**src/rtl/shift_and_sub_divider_if.sv**
```systemverilog
// shift_and_sub_divider_if: start/done request and result bundle shared by the divider and its controller
interface shift_and_sub_divider_if #(parameter int WIDTH = 8);
    logic             start;
    logic [WIDTH-1:0] dividend;
    logic [WIDTH-1:0] divisor;
    logic [WIDTH-1:0] quotient;
    logic [WIDTH-1:0] remainder;
    logic             div_by_zero;
    logic             busy;
    logic             done;
    modport master (output start, dividend, divisor, input quotient, remainder, div_by_zero, busy, done);
    modport slave  (input start, dividend, divisor, output quotient, remainder, div_by_zero, busy, done);
endinterface

```
**src/rtl/shift_and_sub_divider.sv**
```systemverilog
// shift_and_sub_divider: restoring unsigned divider, one quotient bit per clock, start/done handshake
module shift_and_sub_divider #(parameter int WIDTH = 8) (
    input logic                  clk,
    input logic                  reset,
    shift_and_sub_divider_if.slave bus
);
    localparam int CW = (WIDTH > 2) ? $clog2(WIDTH) : 1;
    localparam logic [CW-1:0] LAST = CW'(WIDTH - 1);
    typedef enum logic [1:0] {IDLE, INIT, BUSY, FINISH} state_t;
    state_t           state;
    logic [WIDTH-1:0] dvd_q, dvs_q, quot_acc, rem_acc;
    logic [WIDTH:0]   trial;
    logic [CW-1:0]    count;
    logic             dvz;
    // A restore always leaves a value below the divisor, so the top remainder bit is never needed.
    assign trial    = {rem_acc, quot_acc[WIDTH-1]} - {1'b0, dvs_q};
    assign dvz      = dvs_q == '0;
    assign bus.busy = state != IDLE;
    always_ff @(posedge clk or negedge reset) begin
        if (!reset) begin
            state           <= IDLE;
            dvd_q           <= '0;
            dvs_q           <= '0;
            quot_acc        <= '0;
            rem_acc         <= '0;
            count           <= '0;
            bus.quotient    <= '0;
            bus.remainder   <= '0;
            bus.div_by_zero <= 1'b0;
            bus.done        <= 1'b0;
        end else begin
            bus.done <= 1'b0;
            case (state)
                IDLE: if (bus.start) begin
                    dvd_q <= bus.dividend;
                    dvs_q <= bus.divisor;
                    state <= INIT;
                end
                INIT: begin
                    rem_acc  <= '0;
                    quot_acc <= dvd_q;
                    count    <= '0;
                    state    <= dvz ? FINISH : BUSY;
                end
                BUSY: begin
                    rem_acc  <= trial[WIDTH] ? {rem_acc[WIDTH-2:0], quot_acc[WIDTH-1]} : trial[WIDTH-1:0];
                    quot_acc <= {quot_acc[WIDTH-2:0], ~trial[WIDTH]};
                    count    <= count + CW'(1);
                    if (count == LAST) state <= FINISH;
                end
                FINISH: begin
                    bus.quotient    <= dvz ? '1 : quot_acc;
                    bus.remainder   <= dvz ? dvd_q : rem_acc;
                    bus.div_by_zero <= dvz;
                    bus.done        <= 1'b1;
                    state           <= IDLE;
                end
            endcase
        end
    end
endmodule

```
**src/flat_wrapper.sv**
```systemverilog
// flat-port wrapper written by rule: the top's interface ports become plain ports
module shift_and_sub_divider_flat 
#(parameter int WIDTH = 8)
  (clk, reset, bus_start, bus_dividend, bus_divisor, bus_quotient, bus_remainder, bus_div_by_zero, bus_busy, bus_done);
  shift_and_sub_divider_if #(.WIDTH(WIDTH)) bus_i ();
  input logic clk;
  input logic reset;
  input wire logic [$bits(bus_i.start)-1:0] bus_start;
  input wire logic [$bits(bus_i.dividend)-1:0] bus_dividend;
  input wire logic [$bits(bus_i.divisor)-1:0] bus_divisor;
  output wire logic [$bits(bus_i.quotient)-1:0] bus_quotient;
  output wire logic [$bits(bus_i.remainder)-1:0] bus_remainder;
  output wire logic [$bits(bus_i.div_by_zero)-1:0] bus_div_by_zero;
  output wire logic [$bits(bus_i.busy)-1:0] bus_busy;
  output wire logic [$bits(bus_i.done)-1:0] bus_done;
  assign bus_i.start = bus_start;
  assign bus_i.dividend = bus_dividend;
  assign bus_i.divisor = bus_divisor;
  assign bus_quotient = bus_i.quotient;
  assign bus_remainder = bus_i.remainder;
  assign bus_div_by_zero = bus_i.div_by_zero;
  assign bus_busy = bus_i.busy;
  assign bus_done = bus_i.done;
  shift_and_sub_divider #(.WIDTH(WIDTH)) u_core (.clk(clk), .reset(reset), .bus(bus_i));
endmodule
```
**config.mk**
```make
export PLATFORM = asap7
export DESIGN_NAME = shift_and_sub_divider_flat
export DESIGN_NICKNAME = d
export VERILOG_FILES = /design/src/rtl/shift_and_sub_divider_if.sv /design/src/rtl/shift_and_sub_divider.sv /design/src/flat_wrapper.sv
export SDC_FILE = /design/constraint.sdc
export NUM_CORES = 1
export LEC_CHECK = 0
export ABC_AREA = 0
export BUFFER_PORTS_ARGS = -buffer_cell BUFx2_ASAP7_75t_R
export CORE_AREA = 2 2 10.7 13.1
export CORNER = BC
export DETAILED_ROUTE_END_ITERATION = 10
export DIE_AREA = 0 0 12.7 15.1
export PLACE_DENSITY = 0.67
export SYNTH_ARGS = -nofsm -noshare
export SYNTH_HDL_FRONTEND = slang
export SYNTH_SLANG_ARGS = --single-unit
```
**constraint.sdc**
```tcl
# times in ps, capacitances in fF
create_clock -name clk -period 470 [get_ports clk]
set_input_delay 47 -clock clk [delete_from_list [all_inputs] [get_ports clk]]
set_output_delay 47 -clock clk [all_outputs]
set_load 1 [all_outputs]
```
==> results.yml, run 1 <==
critical_path:
  critPathMaxFanout: 15
  crit_chain: "INVx1, NOR2x1, FAx1, MAJx2, OA211x2, OA31x2, XNOR2x1, OR3x4, AO32x1"
  crit_family: "compound AO/OA/AOI/OAI gates"
  slowest_stage: "DFFASRHQNx1"
  criticalPathCategory: "flip-flop to flip-flop"
  crit_path_max_incr_delay_ps: 55
  cp-start-kind: "flip-flop"
  end_kind: "flip-flop"
  crit_required_ps: 503
  arrival_ps: 335
  crit_buf_inv: 1
timing:
  slew_headroom_pct: 35.9
  setup-tns-final_ps: 0
  period_needed_ps: 302
  report.final.slew_viol_count: 0
  hold_ws_ps: 10.9
  hold_viol_final: 0
  rsz0062_at_grt: "false"
  clock_skew_ps: 3.26
  worstMarginPinSlew_ps: 205
  setup_viol: 0
  fmax_ghz: 3.31
  period_share_pct: 64.3
synth:
  synth_top_cell_area_share_pct: 45.5
  ys.flop_type: "DFFASRHQNx1"
  synth_comb_area_leader: "compound AO/OA/AOI/OAI gates"
  ys_types: 33
  synth_warnings: 1
  synth-seq-area-share_pct: 45.5
  synth_compound_area_share_pct: 24.8
  synth_seq_cells: 55
  netlist_instances: 325
  yosys.area_share.adder_pct: 1.30
  yosysMostFrequentCell: "DFFASRHQNx1"
  syn_avg_cell_area_um2: 0.141
  synthSimpleGateAreaFrac_pct: 16.4
  async_flop_share_pct: 100
  synth_xor_area_share_pct: 3.60
  synth_area_leader_cell: "DFFASRHQNx1"
  synth_area_um2: 45.8
  ys_top_cells_by_area: "DFFASRHQNx1, AO21x1, NOR2x1"
  synth_common_cells: "DFFASRHQNx1, INVx1, AO21x1"
cts:
  clk_pin_slew_ps: 24
  clk_latency_ps: 45
  postCtsHoldBufs: 0
  htree_num_levels: 2
  clock-sinks: 55
  postCtsSetupRepairBufs: 0
  clockBufferDepth: 2
  tritoncts: "built"
  cts_buffers: 5
  cts_resized: 0
  cts_root_buffer: "BUFx4"
die:
  fp.dieW_um: 12.7
  num_rows: 40
  initial_core_util_pct: 49.1
  core_um2: 93.3
  dieArea_um2: 192
  die-height_um: 15.1
  ios: 38
route:
  drt_first_iter_violations: 102
  first_pass_iters: 4
  viasPerCell: 6.39
  routedWlPerCell_um: 1.75
  ant_nets: 0
  vias: 3088
  drc: 0
  wirelength_um: 845
grt:
  grtUsageTotal_pct: 5.42
  grt_pass1_vias: 2797
  grt_pass1_wl_um: 1380
  grt_max_degree: 56
  grt_overflow: 0
outcome:
  status: "finished clean"
flow_run:
  max_cap_violations: 0
final_layout:
  num_antenna_cells: 0
  final_layout_size_suffix_gt1_share_pct: 25.1
  layout.nets: 422
  area_delta_synth_final_pct: 14.0
power:
  p_leak_nw: 24.0
  irDropWorstVdd_mv: 4.51
  powerDensity_mw_per_mm2: 20900
placed_design:
  place_congestion: 0.539
  hpwl_um: 638
  portBuffers: 37
min_path:
  hold_path_class: "primary input to flip-flop"
routing by layer:
layer	GRT usage, %	up-vias	wire length (um)
M1	-	1197	-
M2	11.8	1704	321
M3	11.1	171	426
M4	2.05	16	80
M5	1.45	0	17
M6	0	0	0
M7	0	-	0
state kept, by name (all words and copies together), names as in the netlist:
| register | flops |
|---|---|
| u_core.rem_acc | 8 |
| u_core.dvd_q | 8 |
| u_core.state | 2 |
| u_core.count | 3 |
| u_core.dvs_q | 8 |
| u_core.bus.done | 1 |
| u_core.bus.remainder | 8 |
| u_core.quot_acc | 8 |
| u_core.bus.div_by_zero | 1 |
| u_core.bus.quotient | 8 |
cells in the final DEF (no fill, tap or decap), drive strengths merged:
master     instances
OR3               11
OR4                1
AO22               4
AND2               6
XNOR2             10
NAND2              8
AOI22              1
OA31               3
AO21              41
TIEHI             55
OA22               1
NOR2              27
BUF               42
AOI21             11
AO221              3
AND3              18
OR5                1
OAI21              7
AO32               8
INV               49
AND4               4
OA21               7
OA211             17
FA                 1
MAJ                3
OR2                8
OAI22              1
DFFASRHQN         55
worst reg2reg max path, stage delays in order (launching register included):
cell	delay [ps]
DFFASRHQNx1	55
INVx1	22
NOR2x1	16
FAx1	26
MAJx2	24
OA211x2	21
OA31x2	27
XNOR2x1	48
OR3x4	35
AO32x1	17
per-stage QoR:
| stage | total power, W | cell area (um2) | std cells | utilization (%) | setup WS, ps |
|---|---|---|---|---|---|
| after floorplan | 0.000949 | 48.2 | 379 | - | 207 |
| after global placement | 0.000999 | 51.5 | 475 | 55.1 | 177 |
| after detailed placement | 0.00101 | 51.5 | 475 | 55.1 | 173 |
| after CTS | 0.00110 | 52.2 | 483 | 56.0 | 169 |
| after global routing | 0.00114 | 52.2 | 483 | 56.0 | 160 |
| final | 0.00109 | 52.2 | 483 | 56.0 | 168 |
layout make-up:
cell class / count / area (um2)
Timing Repair Buffer: 37 / 2.70
Clock inverter: 3 / 0.277
Tie cell: 55 / 2.41
Clock buffer: 5 / 0.510
Fill cell: 541 / 41.1
Multi-Input combinational cell: 202 / 21.1
Inverter: 46 / 2.03
Tap cell: 80 / 2.33
Sequential cell: 55 / 20.8
path summary, 6_finish.rpt:
kind	start	slack (ps)	to	depth (start not counted)
setup / recovery	u_core.quot_acc[7]	168	u_core.rem_acc[0]	9
setup reg to reg	u_core.quot_acc[7]	168	u_core.rem_acc[0]	9
hold reg to reg	u_core.bus.quotient[5]	40	u_core.bus.quotient[5]	1
min in group asynchronous	reset	26	u_core.dvs_q[6]	1
max in group asynchronous	reset	395	u_core.quot_acc[4]	1
hold / removal	bus_dividend[0]	11	u_core.dvd_q[0]	2
power by group:
part           internal (W)  switching, W  total [W]
registers          0.000290      0.000106   0.000395
logic              0.000311      0.000293   0.000604
clock network     0.0000307     0.0000607  0.0000913
logic make-up after synthesis:
group                      after synthesis
and+or+nand+nor                         84
other                                    1
buffers and inverters                   67
xor gates and xnor gates                10
adders and majority gates                4
DFF                                     55
AOI/OAI and AO/OA                      104
Note: power is estimated with default switching activity, not from simulation.
==> run 2, diff against run 1 <==
- clock period: 470 -> 290 ps (I/O delays scaled with it)
==> results.yml, run 2 (synthesis results as in run 1) <==
outcome:
  status: "finished clean"
route:
  drc: 0
  wl_m2_um: 343
  drt_first_iter_violations: 134
  top_layer_used: "M5"
  routed-wl-m3_um: 408
  routed-wl-m4_um: 85
  vias: 3233
  first_pass_iters: 4
  routedWlPerCell_um: 1.69
  viasPerCell: 6.34
  wirelength_um: 863
  ant_nets: 0
timing:
  hold_ws_ps: 5.21
  hold_viol_final: 0
  report.final.slew_viol_count: 0
  period_needed_ps: 277
  clock_skew_ps: 3.53
  slew_headroom_pct: 36.9
  fmax_ghz: 3.61
  period_share_pct: 95.6
  setup-tns-final_ps: 0
  rsz0062_at_grt: "false"
  setup_ws_ps: 12.8
  worstMarginPinSlew_ps: 202
  setup_viol: 0
placed_design:
  place_congestion: 0.551
  hpwl_um: 649
  place_worst_setup_slack_ps: 20.4
  portBuffers: 37
  dp_cells: 486
  dpl_cell_area_um2: 52.5
critical_path:
  slowest_stage: "DFFASRHQNx1"
  reg2reg_slack_ps: 13
  cp-start-kind: "flip-flop"
  r2r_end: "u_core.rem_acc[3]"
  critPathMaxFanout: 8
  reg2reg_depth: 10
  crit_chain: "INVx1, NOR2x1, FAx1, MAJx2, OA211x2, OA31x2, XNOR2x1, BUFx6f, OR3x1, AO32x1"
  criticalPathCategory: "flip-flop to flip-flop"
  arrival_ps: 318
  crit_path_max_incr_delay_ps: 46
  end_kind: "flip-flop"
  crit_required_ps: 331
  r2r_start: "u_core.quot_acc[7]"
grt:
  grt_max_degree: 56
  grt_pass1_vias: 2925
  grt_pass1_wl_um: 1420
  grt_overflow: 0
  grtUsageTotal_pct: 5.51
cts:
  clk_pin_slew_ps: 24
  htree_num_levels: 2
  clock-sinks: 55
  cts_buffers: 5
  tritoncts: "built"
  cts_root_buffer: "BUFx4"
  clk_latency_ps: 45
  cts_resized: 0
  clockBufferDepth: 2
final_layout:
  multiInputGateArea_um2: 21.1
  final_cells: 510
  final_layout_size_suffix_gt1_share_pct: 29.8
  fillers: 543
  layout.nets: 449
  regArea_um2: 20.8
  num_antenna_cells: 0
  final_cell_mix: "DFFASRHQNx1, TIEHIx1, BUFx2"
  final_area_um2: 54.8
  area_delta_synth_final_pct: 19.6
die:
  fp.dieW_um: 12.7
  die-height_um: 15.1
  core_um2: 93.3
  ios: 38
  initial_core_util_pct: 49.1
  num_rows: 40
  dieArea_um2: 192
flow_run:
  max_cap_violations: 0
power:
  p_leak_nw: 25.8
  irDropWorstVdd_mv: 7.92
  seq_power_share_pct: 33.2
  powerDensity_mw_per_mm2: 33700
  sw_frac_of_total_pct: 41.1
  clkPwrFrac_pct: 9.2
  comb_power_share_pct: 57.6
  p_switching_w: 0.000758
  internal-power_w: 0.00109
min_path:
  whs_path_depth: 3
  hold_path_class: "primary input to flip-flop"
  hp-start: "bus_dividend[6]"
  min_to: "u_core.dvd_q[6]"
[run 2: changes by cell type in the layout (fill, tap and decap cells not counted)]
cell and change:
BUFx6f +1, INVx3 -1, BUFx2 +16, BUFx12 +1, CKINVDCx5p33 +1, BUFx3 +10, INVx5 -1
[run 2: worst max-delay path by stage]
stage                     slack (ps)                from                end  depth (start not counted)
after floorplan                   27  u_core.quot_acc[7]  u_core.rem_acc[6]                         10
after global placement            25  u_core.quot_acc[7]  u_core.rem_acc[3]                         10
after detailed placement          20  u_core.quot_acc[7]  u_core.rem_acc[3]                         10
after CTS                         15  u_core.quot_acc[7]  u_core.rem_acc[3]                         10
after global routing               5  u_core.quot_acc[7]  u_core.rem_acc[3]                         10
final                             13  u_core.quot_acc[7]  u_core.rem_acc[3]                         10
[run 2: cell type report]
class	count	area share, %
Clock buffer	6	1.36
Tie cell	55	4.39
Timing Repair Buffer	64	8.91
Clock inverter	2	0.771
Tap cell	80	4.26
Inverter	46	3.70
Multi-Input combinational cell	202	38.6
Sequential cell	55	38.0
[run 2: routing by layer]
layer	GRT usage (%)	up-vias
M7	0	-
M6	0	0
M5	1.65	0
M4	2.03	24
M3	10.7	165
M2	12.6	1795
M1	-	1249
[run 2: repair_timing]
action                                 in CTS  in global routing
hold buffers                               16                  0
setup buffers                               0                  0
endpoints found under the hold margin      16                  0
[run 2: through the flow]
step / total power, W / util (%)
detailed placement: 0.00168 / 56.2
CTS: 0.00185 / 58.7
global route: 0.00192 / 58.7
global placement: 0.00167 / 56.2
floorplan: 0.00154 / -
finish: 0.00184 / 58.7
[run 2: power by group through the flow]
| stage | sequential (W) | combinational, W | clock [W] |
|---|---|---|---|
| final | 0.000612 | 0.00106 | 0.000169 |
| after global routing | 0.000624 | 0.00112 | 0.000179 |
| after CTS | 0.000612 | 0.00107 | 0.000173 |
| after detailed placement | 0.000622 | 0.00106 | 0 |
| after global placement | 0.000619 | 0.00105 | 0 |
| after floorplan | 0.000583 | 0.000955 | 0 |
[run 2: critical path, delay by kind of cell (launching register included)]
family	cells	cell delay [ps]
compound gates	3	70
flops	1	46
buf+inv	2	40
fa+ha+maj	2	46
simple gates	2	33
xor+xnor	1	33
==> run 3, diff against run 2 <==
--- a/config.mk
+++ b/config.mk
@@ -7,8 +7,8 @@
 export LEC_CHECK = 0
-export ABC_AREA = 0
+export ABC_AREA = 1
 export BUFFER_PORTS_ARGS = -buffer_cell BUFx2_ASAP7_75t_R
-export CORE_AREA = 2 2 10.7 13.1
+export CORE_AREA = 2 2 10.8 13.2
 export CORNER = BC
 export DETAILED_ROUTE_END_ITERATION = 10
-export DIE_AREA = 0 0 12.7 15.1
+export DIE_AREA = 0 0 12.8 15.2
 export PLACE_DENSITY = 0.67
==> constraint.sdc (replaced) <==
# times in ps, capacitances in fF
create_clock -name clk -period 290 [get_ports clk]
set_input_delay 58 -clock clk [delete_from_list [all_inputs] [get_ports clk]]
set_output_delay 58 -clock clk [all_outputs]
set_load 1 [all_outputs]
==> results.yml, run 3 <==
route:
  drt_first_iter_violations: 130
  viasPerCell: 6.04
  ant_nets: 0
  vias: 3082
  wirelength_um: 876
  drc: 0
  first_pass_iters: 3
  routedWlPerCell_um: 1.72
timing:
  hold_viol_final: 0
  period_needed_ps: 253
  hold_ws_ps: 21.8
  report.final.slew_viol_count: 0
  rsz0062_at_grt: "false"
  clock_skew_ps: 4.18
  setup-tns-final_ps: 0
  setup_viol: 0
  worstMarginPinSlew_ps: 189
  fmax_ghz: 3.95
  slew_headroom_pct: 40.9
  period_share_pct: 87.2
final_layout:
  final_util_pct: 57.9
  num_antenna_cells: 0
  final_layout_size_suffix_gt1_share_pct: 22.1
  layout.nets: 449
  area_delta_synth_final_pct: 16.0
  final_cell_mix: "DFFASRHQNx1, TIEHIx1, INVx1"
  fillers: 562
  final_cells: 510
synth:
  ys_top_cells_by_area: "DFFASRHQNx1, NOR2x1, AO21x1"
  async_flop_share_pct: 100
  netlist_instances: 341
  synth_warnings: 1
  synth_area_leader_cell: "DFFASRHQNx1"
  yosysMostFrequentCell: "DFFASRHQNx1"
  ys.flop_type: "DFFASRHQNx1"
  synth_seq_cells: 55
  synth-seq-area-share_pct: 44.3
  synth_common_cells: "DFFASRHQNx1, INVx1, NOR2x1"
  synth_area_um2: 47.1
  synth_top_cell_area_share_pct: 44.3
  syn_avg_cell_area_um2: 0.138
  ys_types: 33
cts:
  clock-sinks: 55
  cts_root_buffer: "BUFx4"
  clk_latency_ps: 46
  cts_resized: 0
  htree_num_levels: 2
  cts_buffers: 5
  tritoncts: "built"
  postCtsHoldBufs: 0
  clockBufferDepth: 2
  postCtsSetupRepairBufs: 0
  clk_pin_slew_ps: 24
die:
  num_rows: 40
  initial_core_util_pct: 49.9
  dieArea_um2: 195
  die-height_um: 15.2
  fp.dieW_um: 12.8
  core_um2: 94.5
  ios: 38
critical_path:
  arrival_ps: 285
  criticalPathCategory: "flip-flop to flip-flop"
  crit_required_ps: 322
  critPathMaxFanout: 9
  end_kind: "flip-flop"
  cp-start-kind: "flip-flop"
grt:
  top_usage_layer: "M3"
  grt_pass1_vias: 2879
  grt_pass1_wl_um: 1440
  grtUsageTotal_pct: 5.64
  m3_usage_pct: 12.0
  grt_overflow: 0
  gr-usage-m2_pct: 12.0
  m4_usage_pct: 1.97
  grt_max_degree: 56
power:
  p_switching_w: 0.000931
  internal-power_w: 0.00111
  irDropWorstVdd_mv: 8.84
  powerDensity_mw_per_mm2: 37400
  comb_power_share_pct: 61.7
  seq_power_share_pct: 30.0
  sw_frac_of_total_pct: 45.5
  p_total_w: 0.00204
  p_leak_nw: 24.1
  clkPwrFrac_pct: 8.4
outcome:
  status: "finished clean"
placed_design:
  dp_cells: 502
  portBuffers: 37
  place_congestion: 0.554
  hpwl_um: 691
min_path:
  hold_path_class: "primary input to flip-flop"
flow_run:
  max_cap_violations: 0
-- run 3: changes by cell type after synthesis, sizes merged, moves of 9 or more --
cell   delta
INV      +16
OA211    -16
XOR2     +12
OAI21    +20
XNOR2     -9
OR3      -10
NOR2     +18
NAND2    +18
-- run 3: path summary, 6_finish.rpt --
path	startpoint	endpoint	slack, ps	depth (start not counted)
worst max-delay path	u_core.quot_acc[7]	u_core.rem_acc[1]	37	10
worst min-delay path	bus_divisor[6]	u_core.dvs_q[6]	22	2
worst max register to register	u_core.quot_acc[7]	u_core.rem_acc[1]	37	10
worst min register to register	u_core.bus.quotient[7]	u_core.bus.quotient[7]	39	1
max in group asynchronous	reset	u_core.state[0]	208	1
min in group asynchronous	reset	u_core.rem_acc[6]	43	1
-- run 3: final cells by class --
type                            instances  area [um2]  share of cell area [%]
Clock buffer                            6       0.744                    1.36
Clock inverter                          2       0.437                   0.800
Inverter                               62        2.84                    5.20
Multi-Input combinational cell        207        21.8                    39.9
Sequential cell                        55        20.8                    38.1
Tap cell                               80        2.33                    4.27
Tie cell                               55        2.41                    4.40
Timing Repair Buffer                   43        3.22                    5.89
-- run 3: logic make-up (layout without fill, tap and decap cells) --
kind of cell	after synthesis	in the layout	synth area share, %
buf+inv	78	113	9.32
fa+ha+maj	1	1	0.433
xor+xnor	13	13	4.46
simple gates	90	90	17.6
other cells	1	55	0.0929
compound gates	103	103	23.8
flops	55	55	44.3
-- run 3: critical path: stages (launching register included) --
cell and delay (ps):
DFFASRHQNx1 51, INVx1 21, NOR2x1 18, FAx1 28, INVx1 17, NOR2x1 11, OAI21x1 11, OAI21x1 14
XOR2x2 41, NOR2x1 14, OAI21x1 11
-- run 3: per-stage QoR --
| step | area (um2) | setup slack (ps) |
|---|---|---|
| 2_1_floorplan | 49.5 | 58.6 |
| 3_3_place_gp | 53.5 | 48.0 |
| 3_5_place_dp | 53.5 | 43.0 |
| 4_1_cts | 54.7 | 38.7 |
| 5_1_grt | 54.7 | 29.9 |
| 6_report | 54.7 | 37.1 |
-- run 3: per-layer routing --
metal | part of all wire, % | wire length [um] | vias to the layer above
M7 | 0 | 0 | -
M4 | 8.3 | 73 | 23
M1 | - | - | 1209
M5 | 2.4 | 21 | 0
M3 | 51 | 451 | 140
M6 | 0 | 0 | 0
M2 | 38 | 329 | 1710
-- run 3: power by group through the flow --
stage / Combinational [W] / Sequential (W) / Clock [W]
2_1_floorplan: 0.00118 / 0.000567 / 0
3_3_place_gp: 0.00125 / 0.000622 / 0
3_5_place_dp: 0.00127 / 0.000623 / 0
4_1_cts: 0.00127 / 0.000614 / 0.000173
5_1_grt: 0.00132 / 0.000624 / 0.000180
6_report: 0.00126 / 0.000613 / 0.000171
